`src/rtl/divider_4bit_sched_if.sv`:
```
// Request/response and divider-side signal bundle for the divider scheduler.
// The slave modport is the scheduler's view; master is the surrounding logic.
interface divider_4bit_sched_if #(
  parameter int DEPTH = 4,
  parameter int TAG_W = 2
);
  localparam int CntW = $clog2(DEPTH) + 1;

  logic             in_valid;
  logic             in_ready;
  logic [3:0]       in_a;
  logic [1:0]       in_b;
  logic [TAG_W-1:0] in_tag;
  logic [3:0]       div_a;
  logic [1:0]       div_b;
  logic [3:0]       div_result;
  logic [3:0]       div_odd;
  logic             out_valid;
  logic             out_ready;
  logic [3:0]       out_result;
  logic [3:0]       out_odd;
  logic [TAG_W-1:0] out_tag;
  logic             out_dbz;
  logic [CntW-1:0]  count;
  logic [7:0]       dbz_cnt;

  modport slave (
    input  in_valid, in_a, in_b, in_tag, div_result, div_odd, out_ready,
    output in_ready, div_a, div_b, out_valid, out_result, out_odd, out_tag,
           out_dbz, count, dbz_cnt
  );

  modport master (
    output in_valid, in_a, in_b, in_tag, div_result, div_odd, out_ready,
    input  in_ready, div_a, div_b, out_valid, out_result, out_odd, out_tag,
           out_dbz, count, dbz_cnt
  );
endinterface

```
`src/rtl/divider_4bit_sched.sv`:
```
// Request FIFO plus registered output stage around an external combinational
// 4-bit/2-bit divider; divide-by-zero requests bypass the divider result.
module divider_4bit_sched #(
  parameter int DEPTH = 4,
  parameter int TAG_W = 2
) (
  input logic                  clk,
  input logic                  rst,
  divider_4bit_sched_if.slave  bus
);
  localparam int PtrW = $clog2(DEPTH);
  localparam int CntW = PtrW + 1;
  localparam logic [CntW-1:0] DepthC = CntW'(DEPTH);

  logic [3:0]       memA_q   [DEPTH];
  logic [1:0]       memB_q   [DEPTH];
  logic [TAG_W-1:0] memTag_q [DEPTH];

  logic [PtrW-1:0]  wrPtr_q, wrPtr_d;
  logic [PtrW-1:0]  rdPtr_q, rdPtr_d;
  logic [CntW-1:0]  count_q, count_d;
  logic             outValid_q, outValid_d;
  logic [3:0]       outResult_q, outResult_d;
  logic [3:0]       outOdd_q, outOdd_d;
  logic [TAG_W-1:0] outTag_q, outTag_d;
  logic             outDbz_q, outDbz_d;
  logic [7:0]       dbzCnt_q, dbzCnt_d;

  logic             push;
  logic             load;
  logic             headValid;
  logic [3:0]       headA;
  logic [1:0]       headB;
  logic [TAG_W-1:0] headTag;

  assign headValid = (count_q != '0);
  assign headA     = memA_q[rdPtr_q];
  assign headB     = memB_q[rdPtr_q];
  assign headTag   = memTag_q[rdPtr_q];

  assign push = bus.in_valid && (count_q < DepthC);
  assign load = headValid && (!outValid_q || bus.out_ready);

  assign bus.in_ready   = (count_q < DepthC);
  assign bus.div_a      = headValid ? headA : 4'h0;
  assign bus.div_b      = headValid ? headB : 2'b00;
  assign bus.out_valid  = outValid_q;
  assign bus.out_result = outResult_q;
  assign bus.out_odd    = outOdd_q;
  assign bus.out_tag    = outTag_q;
  assign bus.out_dbz    = outDbz_q;
  assign bus.count      = count_q;
  assign bus.dbz_cnt    = dbzCnt_q;

  always_comb begin
    wrPtr_d     = wrPtr_q;
    rdPtr_d     = rdPtr_q;
    count_d     = count_q;
    outValid_d  = outValid_q;
    outResult_d = outResult_q;
    outOdd_d    = outOdd_q;
    outTag_d    = outTag_q;
    outDbz_d    = outDbz_q;
    dbzCnt_d    = dbzCnt_q;

    if (push) begin
      wrPtr_d = wrPtr_q + PtrW'(1);
    end

    // A zero divisor never consumes the divider outputs.
    if (load) begin
      rdPtr_d    = rdPtr_q + PtrW'(1);
      outValid_d = 1'b1;
      outTag_d   = headTag;
      if (headB == 2'b00) begin
        outResult_d = 4'hF;
        outOdd_d    = headA;
        outDbz_d    = 1'b1;
        if (dbzCnt_q != 8'hFF) begin
          dbzCnt_d = dbzCnt_q + 8'd1;
        end
      end else begin
        outResult_d = bus.div_result;
        outOdd_d    = bus.div_odd;
        outDbz_d    = 1'b0;
      end
    end else if (outValid_q && bus.out_ready) begin
      outValid_d = 1'b0;
    end

    case ({push, load})
      2'b10:   count_d = count_q + CntW'(1);
      2'b01:   count_d = count_q - CntW'(1);
      default: count_d = count_q;
    endcase
  end

  always_ff @(posedge clk) begin
    if (rst) begin
      wrPtr_q     <= '0;
      rdPtr_q     <= '0;
      count_q     <= '0;
      outValid_q  <= 1'b0;
      outResult_q <= 4'h0;
      outOdd_q    <= 4'h0;
      outTag_q    <= '0;
      outDbz_q    <= 1'b0;
      dbzCnt_q    <= 8'h00;
    end else begin
      wrPtr_q     <= wrPtr_d;
      rdPtr_q     <= rdPtr_d;
      count_q     <= count_d;
      outValid_q  <= outValid_d;
      outResult_q <= outResult_d;
      outOdd_q    <= outOdd_d;
      outTag_q    <= outTag_d;
      outDbz_q    <= outDbz_d;
      dbzCnt_q    <= dbzCnt_d;
    end
  end

  // Storage needs no reset; pointers and count define which entries are live.
  always_ff @(posedge clk) begin
    if (push) begin
      memA_q[wrPtr_q]   <= bus.in_a;
      memB_q[wrPtr_q]   <= bus.in_b;
      memTag_q[wrPtr_q] <= bus.in_tag;
    end
  end
endmodule

```
`src/flat_wrapper.sv`:
```
// flat-port wrapper written by rule: the top's interface ports become plain ports
module divider_4bit_sched_flat 
#(
  parameter int DEPTH = 4,
  parameter int TAG_W = 2
)
  (clk, rst, bus_in_valid, bus_in_a, bus_in_b, bus_in_tag, bus_div_result, bus_div_odd, bus_out_ready, bus_in_ready, bus_div_a, bus_div_b, bus_out_valid, bus_out_result, bus_out_odd, bus_out_tag, bus_out_dbz, bus_count, bus_dbz_cnt);
  divider_4bit_sched_if #(.DEPTH(DEPTH), .TAG_W(TAG_W)) bus_i ();
  input logic clk;
  input logic rst;
  input wire logic [$bits(bus_i.in_valid)-1:0] bus_in_valid;
  input wire logic [$bits(bus_i.in_a)-1:0] bus_in_a;
  input wire logic [$bits(bus_i.in_b)-1:0] bus_in_b;
  input wire logic [$bits(bus_i.in_tag)-1:0] bus_in_tag;
  input wire logic [$bits(bus_i.div_result)-1:0] bus_div_result;
  input wire logic [$bits(bus_i.div_odd)-1:0] bus_div_odd;
  input wire logic [$bits(bus_i.out_ready)-1:0] bus_out_ready;
  output wire logic [$bits(bus_i.in_ready)-1:0] bus_in_ready;
  output wire logic [$bits(bus_i.div_a)-1:0] bus_div_a;
  output wire logic [$bits(bus_i.div_b)-1:0] bus_div_b;
  output wire logic [$bits(bus_i.out_valid)-1:0] bus_out_valid;
  output wire logic [$bits(bus_i.out_result)-1:0] bus_out_result;
  output wire logic [$bits(bus_i.out_odd)-1:0] bus_out_odd;
  output wire logic [$bits(bus_i.out_tag)-1:0] bus_out_tag;
  output wire logic [$bits(bus_i.out_dbz)-1:0] bus_out_dbz;
  output wire logic [$bits(bus_i.count)-1:0] bus_count;
  output wire logic [$bits(bus_i.dbz_cnt)-1:0] bus_dbz_cnt;
  assign bus_i.in_valid = bus_in_valid;
  assign bus_i.in_a = bus_in_a;
  assign bus_i.in_b = bus_in_b;
  assign bus_i.in_tag = bus_in_tag;
  assign bus_i.div_result = bus_div_result;
  assign bus_i.div_odd = bus_div_odd;
  assign bus_i.out_ready = bus_out_ready;
  assign bus_in_ready = bus_i.in_ready;
  assign bus_div_a = bus_i.div_a;
  assign bus_div_b = bus_i.div_b;
  assign bus_out_valid = bus_i.out_valid;
  assign bus_out_result = bus_i.out_result;
  assign bus_out_odd = bus_i.out_odd;
  assign bus_out_tag = bus_i.out_tag;
  assign bus_out_dbz = bus_i.out_dbz;
  assign bus_count = bus_i.count;
  assign bus_dbz_cnt = bus_i.dbz_cnt;
  divider_4bit_sched #(.DEPTH(DEPTH), .TAG_W(TAG_W)) u_core (.clk(clk), .rst(rst), .bus(bus_i));
endmodule
```
`config.mk`:
```
export PLATFORM = ihp-sg13g2
export DESIGN_NAME = divider_4bit_sched_flat
export DESIGN_NICKNAME = d
export VERILOG_FILES = /design/src/rtl/divider_4bit_sched_if.sv /design/src/rtl/divider_4bit_sched.sv /design/src/flat_wrapper.sv
export SDC_FILE = /design/constraint.sdc
export NUM_CORES = 1
export LEC_CHECK = 0
export BUFFER_PORTS_ARGS = -buffer_cell sg13g2_buf_2
export CAP_MARGIN = 10
export CORE_MARGIN = 22
export CORE_UTILIZATION = 55
export DETAILED_ROUTE_END_ITERATION = 8
export GPL_ROUTABILITY_DRIVEN = 1
export PLACE_DENSITY_LB_ADDON = 0.3
export SYNTH_ARGS = -nofsm -noshare
export SYNTH_HDL_FRONTEND = slang
export SYNTH_SLANG_ARGS = --single-unit
```
`constraint.sdc`:
```
create_clock -name clk -period 1.7 [get_ports clk]
set_clock_uncertainty 0.1 [all_clocks]
set_input_delay 0.085 -clock clk [delete_from_list [all_inputs] [get_ports clk]]
set_output_delay 0.085 -clock clk [all_outputs]
set_load 0.01 [all_outputs]
```
After elaboration in Yosys (flattened, before gate mapping)
Memories as Yosys holds them, arrays and structs flattened. A register that Yosys moved wholly into a read port is not among the register bits.
Cells that the tools add are included.
{"block": "totals", "regBits": 25, "memories": 3, "mem_bits_rw": 32, "wordCells": 44}
{"block": "op_classes", "order_cmp": 1, "n_reduce_logical": 10, "n_addsub": 5, "n_eq_ne": 3, "muxes": 14}
{"memory": "u_core.memA_q", "depth": 4, "width": 4, "rd": 1, "rd_clocked_by_memory_dff": 1, "write_ports": 1, "line_no": "divider_4bit_sched.sv:15", "rtl": "logic [3:0] memA_q [DEPTH];"}
{"memory": "u_core.memB_q", "depth": 4, "width": 2, "rd": 1, "rd_clocked_by_memory_dff": 1, "write_ports": 1, "line_no": "divider_4bit_sched.sv:16", "rtl": "logic [1:0] memB_q [DEPTH];"}
{"memory": "u_core.memTag_q", "depth": 4, "width": 2, "rd": 1, "rd_clocked_by_memory_dff": 1, "write_ports": 1, "line_no": "divider_4bit_sched.sv:17", "rtl": "logic [TAG_W-1:0] memTag_q [DEPTH];"}
{"op": "2-to-1 mux 4 bit", "count": 3}
{"op": "2-to-1 mux 2 bit", "count": 5}
{"op": "adder 8 x 1 -> 8 bit, second input constant", "count": 1}
{"op": "inequality test 8 bit, second input constant", "count": 1}
{"op": "case mux 3 bit (2 select lines)", "count": 1}
{"op": "2-to-1 mux 1 bit", "count": 5}
{"op": "adder 2 x 1 -> 2 bit, second input constant", "count": 2}
{"op": "nonzero test 2 bit", "count": 2}
{"op": "adder 3 x 1 -> 3 bit, second input constant", "count": 1}
{"op": "logical AND 1 bit", "count": 3}
{"op": "< comparator 3 bit, second input constant", "count": 1}
{"op": "AND reduction 3 bit", "count": 1}
{"op": "nonzero test 3 bit", "count": 1}
{"op": "subtractor 3 x 1 -> 3 bit, second input constant", "count": 1}
{"op": "== test 2 x 1 -> 1 bit, second input constant", "count": 1}
{"op": "== test 2 bit, second input constant", "count": 1}
{"op": "zero test 2 bit", "count": 1}
{"op": "zero test 1 bit", "count": 1}
{"op": "logical OR 1 bit", "count": 1}

Logic depth before layout (Yosys ltp)
Gate-level depths: netlist of run 1.
{"block": "logic_depth", "word_depth": 5, "ltp_mapped": 6, "mapped_depth_nobuf": 4}

Worst setup path before layout of run 1
No wires, ideal clock.
{"block": "synth_path", "kind": "register to register", "from": "register (tool-made name)", "to": "register u_core.dbzCnt_q[4], in the netlist u_core.bus.dbz_cnt[4]", "period_less_slack_ps": 1238, "path_buffers": 1, "path_slack_ps": 462, "stages_incl_launch_ff": 6, "arrival_time_ps": 1019, "setup_ps": 118, "path_cell_list": "dfrbpq_1 buf_16 mux4_1 nor2_2 nand4_1 mux2_1"}
{"element": "end signal, assigned", "line_no": "divider_4bit_sched.sv:118", "rtl": "dbzCnt_q <= dbzCnt_d;"}
{"element": "end, declared", "line_no": "divider_4bit_sched.sv:27", "rtl": "logic [7:0] dbzCnt_q, dbzCnt_d;"}

==> summary.txt, run 1 <==
Yosys
  – Simple-Gate Fraction of Synth Area: 13.7%
  – Ys flop type: dfrbpq_1
  – Multiplexer share of the synthesized area: 19.1%
  – Post-synthesis sequential area ratio: 57.3%
  – XOR/XNOR share of the synthesized area: 1.67%
  – Synth unique cells: 29
  – Largest family of logic cells by synthesized area: multiplexers
  – Cell Area, Synth: 5210 sq um
  – Post-synthesis compound-gate area fraction: 5.22%
  – Ys Warns: 1
  – Mapped Cells: 232
  – Synth Area per Inst: 22.5 sq um
  – Yosys reg bits: 61

Clock tree
  – Cell chosen for the clock root: buf_4
  – Worst-case clock buffer depth: 2
  – CTS Buf Count: 17
  – Worst-path clk slew: 0.03 ns
  – H-tree levels: 4
  – CTS Hold Buffers Added: 18
  – Clock sinks: 61
  – CTS tree: built
  – Setup bufs post-CTS: 0
  – Post-CTS sizing: 0
  – Worst-Skew Late Latency: 0.33 ns

Pwr
  – Leakage: 0.198 uW
  – Pwr/cell area: 711 nW/um^2
  – VDD IR max: 0.00826 V

Detailed routing
  – WL/cell: 24.3 um
  – Vias per cell: 5.37
  – Vias after detailed routing: 2057
  – Initial drt markers: 142
  – Final ANT Viol Nets: 0
  – Total iterations of the first detailed-routing run: 4
  – Drt total wl: 9.29 mm
  – Post-route DRC: 0

STA
  – Max Transition Viols Final: 0
  – Fin Setup TNS: 0 ns
  – Fin crit period: 1.48 ns
  – Fin. Hold Viols: 0
  – Final worst path period share: 86.9%
  – Pins over their fanout limit: 1
  – Relative slew slack: 81.4%
  – Worst Tran Pin Value: 0.466 ns
  – Setup violators final: 0
  – Fin worst setup slack: 0.222 ns
  – RSZ-0062 raised after global routing: false
  – F_max: 677 MHz

Critical path
  – Slowest cell on crit path: mux4_1
  – Worst EP arrival: 1.29 ns
  – Required time worst endpoint: 1.51 ns
  – CP Max Fanout: 4
  – CP max stage delay: 0.31 ns
  – Crit path buf inv count: 2
  – Family with the most delay on the worst path: buffers and inverters
  – Critical path launch point type: flop
  – Critical setup path kind: flop to primary output
  – Worst setup EP type: primary output
  – Crit-path cells: buf_1 > mux4_1 > and2_1 > buf_2

Placement
  – Port bufs: 49
  – Gp weighted congestion: 0.513
  – DP HPWL: 6.94 mm
  – Post-placement worst setup slack: 0.320 ns
  – Placed cell area: 6070 sq um

Layout
  – Number of nets in the layout: 402
  – Share of layout cells above drive strength 1: 18.8%
  – Flip-flop and latch area: 2990 sq um
  – FILL cells: 390
  – Commonest cells after routing, fill and taps aside: 61 x dfrbpq_1, 61 x tiehi, 49 x buf_2
  – Post-route cell area: 6770 sq um
  – Area delta synth->final: 29.8%
  – ANT cells: 0
  – Multi-input logic area: 2070 sq um

Floorplanning
  – Die width: 141 um
  – Initial cell density of the core: 56.9%
  – Site row count: 25
  – Die ar.: 20000 sq um
  – I/O Pins: 50
  – Well-tap cell count: 0
  – Core Region: 9160 sq um
  – Die Ht: 141 um

GRT
  – Remaining Overflow, GRT: 0
  – First-pass GRT wire length: 14.3 mm
  – Global Route Usage Sum: 6.67%
  – Largest net degree at the start of global routing: 17
  – Initial antenna violation count: 0
  – Vias in the first global route: 2223

Worst hold path
  – Hold Crit Class: input port to flop

Outcome
  – Failing checks: fanout limit
  – Run status: complete, but fails checks

Job
  – # Max-Cap Violations: 0
==> registers in the layout (all words and copies together), names as in the netlist, named ones only <==
name / count
u_core.bus.out_valid: 1
u_core.bus.out_odd: 4
u_core.memTag_q: 8
u_core.memB_q: 8
u_core.memA_q: 16
u_core.wrPtr_q: 2
u_core.bus.count: 3
u_core.bus.out_tag: 2
u_core.rdPtr_q: 2
u_core.bus.out_result: 4
u_core.bus.dbz_cnt: 8
u_core.bus.out_dbz: 1
==> power by group <==
part | switching [uW] | internal, uW
Clock | 401 | 712
Sequential | 179 | 2500
Combinational | 486 | 537
Total | 1070 | 3750
==> cell usage after synthesis (2+ instances only) <==
| cell | number | area share, % |
|---|---|---|
| nor3_1 | 5 | 0.87 |
| mux2_1 | 38 | 13 |
| nand4_1 | 4 | 0.84 |
| dfrbpq_1 | 61 | 57 |
| a21oi_1 | 12 | 2.1 |
| and3_1 | 4 | 0.97 |
| nor2_1 | 15 | 2.1 |
| nor2b_1 | 8 | 1.4 |
| nor2_2 | 4 | 0.84 |
| nand2_1 | 9 | 1.3 |
| and2_1 | 7 | 1.2 |
| nor4_1 | 2 | 0.42 |
| inv_1 | 6 | 0.63 |
| xnor2_1 | 5 | 1.4 |
| and4_1 | 2 | 0.56 |
| nand3_1 | 6 | 1.0 |
| o21ai_1 | 15 | 2.6 |
| mux4_1 | 8 | 5.8 |
| nor3_2 | 2 | 0.63 |
| or3_1 | 6 | 1.5 |
| buf_1 | 5 | 0.70 |
==> metal layers <==
metal	vias to the layer above	track usage [%]	routed length, um
Metal1	1129	-	-
Metal2	903	17.7	5390
Metal3	25	9.91	3820
Metal4	0	0.0946	85
Metal5	-	0	0
==> cells by family (layout without fill, tap and decap cells) <==
logic type,count (synthesis),in the layout
other,1,61
buffers and inverters,14,105
DFF,61,61
xor gates and xnor gates,6,6
AOI/OAI and AO/OA,29,29
muxes,46,46
and+or+nand+nor,75,75
==> metrics by stage <==
stage          utilization, %  total power, uW  cells  hold WS [ns]
6_report                 73.9             4810    383        0.0143
5_1_grt                  73.9             5010    383        0.0348
4_1_cts                  73.9             4850    383       0.00126
3_5_place_dp             66.2             3700    345         0.189
3_3_place_gp             66.2             3660    345         0.185
2_1_floorplan               -             3370    292         0.114
==> tightest hold or removal path, cell delays in order <==
cell and delay (ns):
buf_2 0.07, nor2b_1 0.12, xnor2_1 0.10, nor2_1 0.03
==> layout make-up <==
type	instances	share of cell area (%)
clock buffers	17	5.79
clock inverters	3	0.241
inverters	6	0.483
multi-input cells	156	30.6
flip-flops and latches	61	44.2
tie cells	61	6.54
repair buffers	79	12.2
==> worst paths after layout <==
path / cells past startpoint / slack (ns) / from / to
worst max-delay path: 4 / 0.22 / flop / bus_div_a[1]
worst min-delay path: 4 / 0.01 / bus_in_valid / u_core.wrPtr_q[0]
worst max register to register: 5 / 0.30 / flop / u_core.bus.dbz_cnt[4]
worst min register to register: 2 / 0.19 / u_core.bus.out_tag[1] / u_core.bus.out_tag[1]
Note: power is estimated with default switching activity, not from simulation.
==> run 2, diff against run 1 <==
- CORE_UTILIZATION: 55 -> 56
==> run 2 against run 1 <==
  * The run still ends with fanout limit unresolved
  * Critical path depth did not move
  * Flip-flop and latch count unchanged
  * Setup slack worse by 0.0043 ns
  * Power decreased by 0.27%
  * Combinational power hardly changed
  * Register-to-register slack better by 0.03 ns
  * Global-route usage about the same
  * Final cell count rose by 0.78%
  * Wire length shrank 1.5%
  * Utilization is 1.1 points higher
  * Sequential share of layout area shrank 0.21 points
  * Hold slack better by 0.19 ns
  * Highest routed layer is now Metal5
==> summary.txt, run 2 (synthesis results as in run 1) <==
Critical path
  – Worst EP arrival: 1.30 ns (was 1.29 ns)
  – Critical path launch point type: flop (unchanged)
  – CP Max Fanout: 4 (unchanged)
  – Critical setup path kind: flop to primary output (unchanged)
  – Slowest cell on crit path: mux4_1 (unchanged)
  – CP max stage delay: 0.32 ns (was 0.31 ns)
  – Family with the most delay on the worst path: buffers and inverters (unchanged)
  – Crit-path cells: buf_1 > mux4_1 > and2_1 > buf_2 (unchanged)
  – Crit path buf inv count: 2 (unchanged)
  – Required time worst endpoint: 1.51 ns (about the same)
  – Worst setup EP type: primary output (unchanged)

Detailed routing
  – Top Layer Used: Metal5 (was Metal4)
  – Total iterations of the first detailed-routing run: 4 (unchanged)
  – Initial drt markers: 93 (was 142)
  – WL/cell: 23.7 um (was 24.3 um)
  – Final ANT Viol Nets: 0 (unchanged)
  – Post-route DRC: 0 (unchanged)
  – DR WL Metal4: 82 um (was 85 um)
  – Vias per cell: 5.40 (was 5.37)
  – WL Metal2: 5.20 mm (was 5.39 mm)
  – Metal3 Routed Length: 3.86 mm (was 3.82 mm)
  – Drt total wl: 9.15 mm (was 9.29 mm)
  – Vias after detailed routing: 2083 (was 2057)

Job
  – # Max-Cap Violations: 0 (unchanged)

Worst hold path
  – Hold Crit Class: flop to flop (was input port to flop)
  – Worst Hold Launch: u_core.bus.out_tag[0] (was bus_in_valid)

Layout
  – Share of layout cells above drive strength 1: 18.9% (was 18.8%)
  – ANT cells: 0 (unchanged)
  – Commonest cells after routing, fill and taps aside: 61 x dfrbpq_1, 61 x tiehi, 50 x buf_2 (was 61 x dfrbpq_1, 61 x tiehi, 49 x buf_2)
  – Max reg flops: 16 (unchanged)
  – Reg with most FFs: u_core.memA_q (unchanged)
  – Number of nets in the layout: 405 (was 402)
  – Post-route cell area: 6800 sq um (was 6770 sq um)
  – Area delta synth->final: 30.5% (was 29.8%)

Clock tree
  – Worst-case clock buffer depth: 2 (unchanged)
  – Setup bufs post-CTS: 0 (unchanged)
  – Cell chosen for the clock root: buf_4 (unchanged)
  – Worst-Skew Late Latency: 0.33 ns (about the same)
  – CTS Buf Count: 17 (unchanged)
  – Worst-path clk slew: 0.03 ns (about the same)
  – H-tree levels: 4 (unchanged)
  – Post-CTS sizing: 0 (unchanged)
  – CTS tree: built (unchanged)
  – Clock sinks: 61 (unchanged)

Floorplanning
  – Core Region: 9070 sq um (was 9160 sq um)
  – Die ar.: 19700 sq um (was 20000 sq um)
  – I/O Pins: 50 (unchanged)
  – Initial cell density of the core: 57.5% (was 56.9%)
  – Die Ht: 140 um (was 141 um)
  – Well-tap cell count: 0 (unchanged)
  – Die width: 140 um (was 141 um)
  – Site row count: 25 (unchanged)

Pwr
  – Int Power: 3750 uW (about the same)
  – Flop pwr share: 55.8% (was 55.6%)
  – Pwr/cell area: 706 nW/um^2 (was 711 nW/um^2)
  – Clk pwr share: 23.1% (about the same)
  – Switching Share: 21.9% (was 22.1%)
  – Logic pwr share: 21.2% (about the same)
  – Sw power: 1050 uW (was 1070 uW)
  – Leakage: 0.187 uW (was 0.198 uW)
  – VDD IR max: 0.00438 V (was 0.00826 V)

GRT
  – Vias in the first global route: 2199 (was 2223)
  – First-pass GRT wire length: 14.1 mm (was 14.3 mm)
  – Initial antenna violation count: 0 (unchanged)
  – Remaining Overflow, GRT: 0 (unchanged)
  – Largest net degree at the start of global routing: 17 (unchanged)
  – Global Route Usage Sum: 6.63% (was 6.67%)

STA
  – Setup violators final: 0 (unchanged)
  – Final worst path period share: 87.2% (was 86.9%)
  – Fin Setup TNS: 0 ns (unchanged)
  – RSZ-0062 raised after global routing: false (unchanged)
  – Pins over their fanout limit: 1 (unchanged)
  – Max Transition Viols Final: 0 (unchanged)
  – Fin. Hold Viols: 0 (unchanged)
  – Worst Tran Pin Value: 0.291 ns (was 0.466 ns)
  – F_max: 675 MHz (was 677 MHz)
  – Fin crit period: 1.48 ns (about the same)
  – Relative slew slack: 88.4% (was 81.4%)

Placement
  – Gp weighted congestion: 0.509 (was 0.513)
  – Port bufs: 49 (unchanged)
  – DP HPWL: 6.93 mm (was 6.94 mm)
  – Placed cell area: 6080 sq um (was 6070 sq um)

Outcome
  – Failing checks: fanout limit (unchanged)
  – Run status: complete, but fails checks (unchanged)
==> run 2: cell types whose count changed in the layout (fill, tap and decap cells not counted) <==
| cell | change |
|---|---|
| buf_1 | +1 |
| dlygate4sd3_1 | +1 |
| buf_2 | +1 |
==> run 2: worst paths after layout <==
kind	endpoint	slack (ns)	depth (start not counted)
worst max-delay path	bus_div_a[2]	0.22	4
worst min-delay path	u_core.bus.out_tag[0]	0.20	2
worst max register to register	u_core.bus.dbz_cnt[3]	0.33	5
worst min register to register	u_core.bus.out_tag[0]	0.20	2
==> run 2: layout make-up <==
| class | count | area (sq um) |
|---|---|---|
| inverters | 6 | 32.7 |
| clock inverters | 3 | 16.3 |
| clock buffers | 17 | 392 |
| fillers | 396 | 2270 |
| multi-input cells | 156 | 2070 |
| repair buffers | 82 | 858 |
| tie cells | 61 | 443 |
| flip-flops and latches | 61 | 2990 |
==> run 2: per-stage QoR <==
step	setup slack, ns	utilization [%]	instances	total power (uW)	hold slack [ns]
2_1_floorplan	0.462	-	292	3370	0.114
3_3_place_gp	0.381	67.0	347	3650	0.183
3_5_place_dp	0.346	67.0	347	3690	0.192
4_1_cts	0.208	75.0	386	4830	0.202
5_1_grt	0.149	75.0	386	4990	0.221
6_report	0.218	75.0	386	4800	0.201
==> run 2: power groups by stage <==
stage                     clock network (uW)  registers (uW)  logic, uW
after floorplan                            0            2660        710
after global placement                     0            2690        967
after detailed placement                   0            2700        994
after CTS                               1130            2680       1030
after global routing                    1180            2710       1110
final                                   1110            2680       1020
==> run 2: tightest hold or removal path: stages, from the launching register on <==
cell and delay [ns]:
dfrbpq_1 0.17, nand2_1 0.04, a21oi_1 0.05
==> run 2: metal layers <==
metal | vias to the layer above | global-route usage, %
Metal1 | 1137 | -
Metal2 | 920 | 17.5
Metal3 | 23 | 9.99
Metal4 | 3 | 0
Metal5 | - | 0
==> run 2: what timing repair did <==
action	in CTS	in global routing
endpoints found under the setup margin	0	0
hold buffers	19	0
endpoints found under the hold margin	46	0
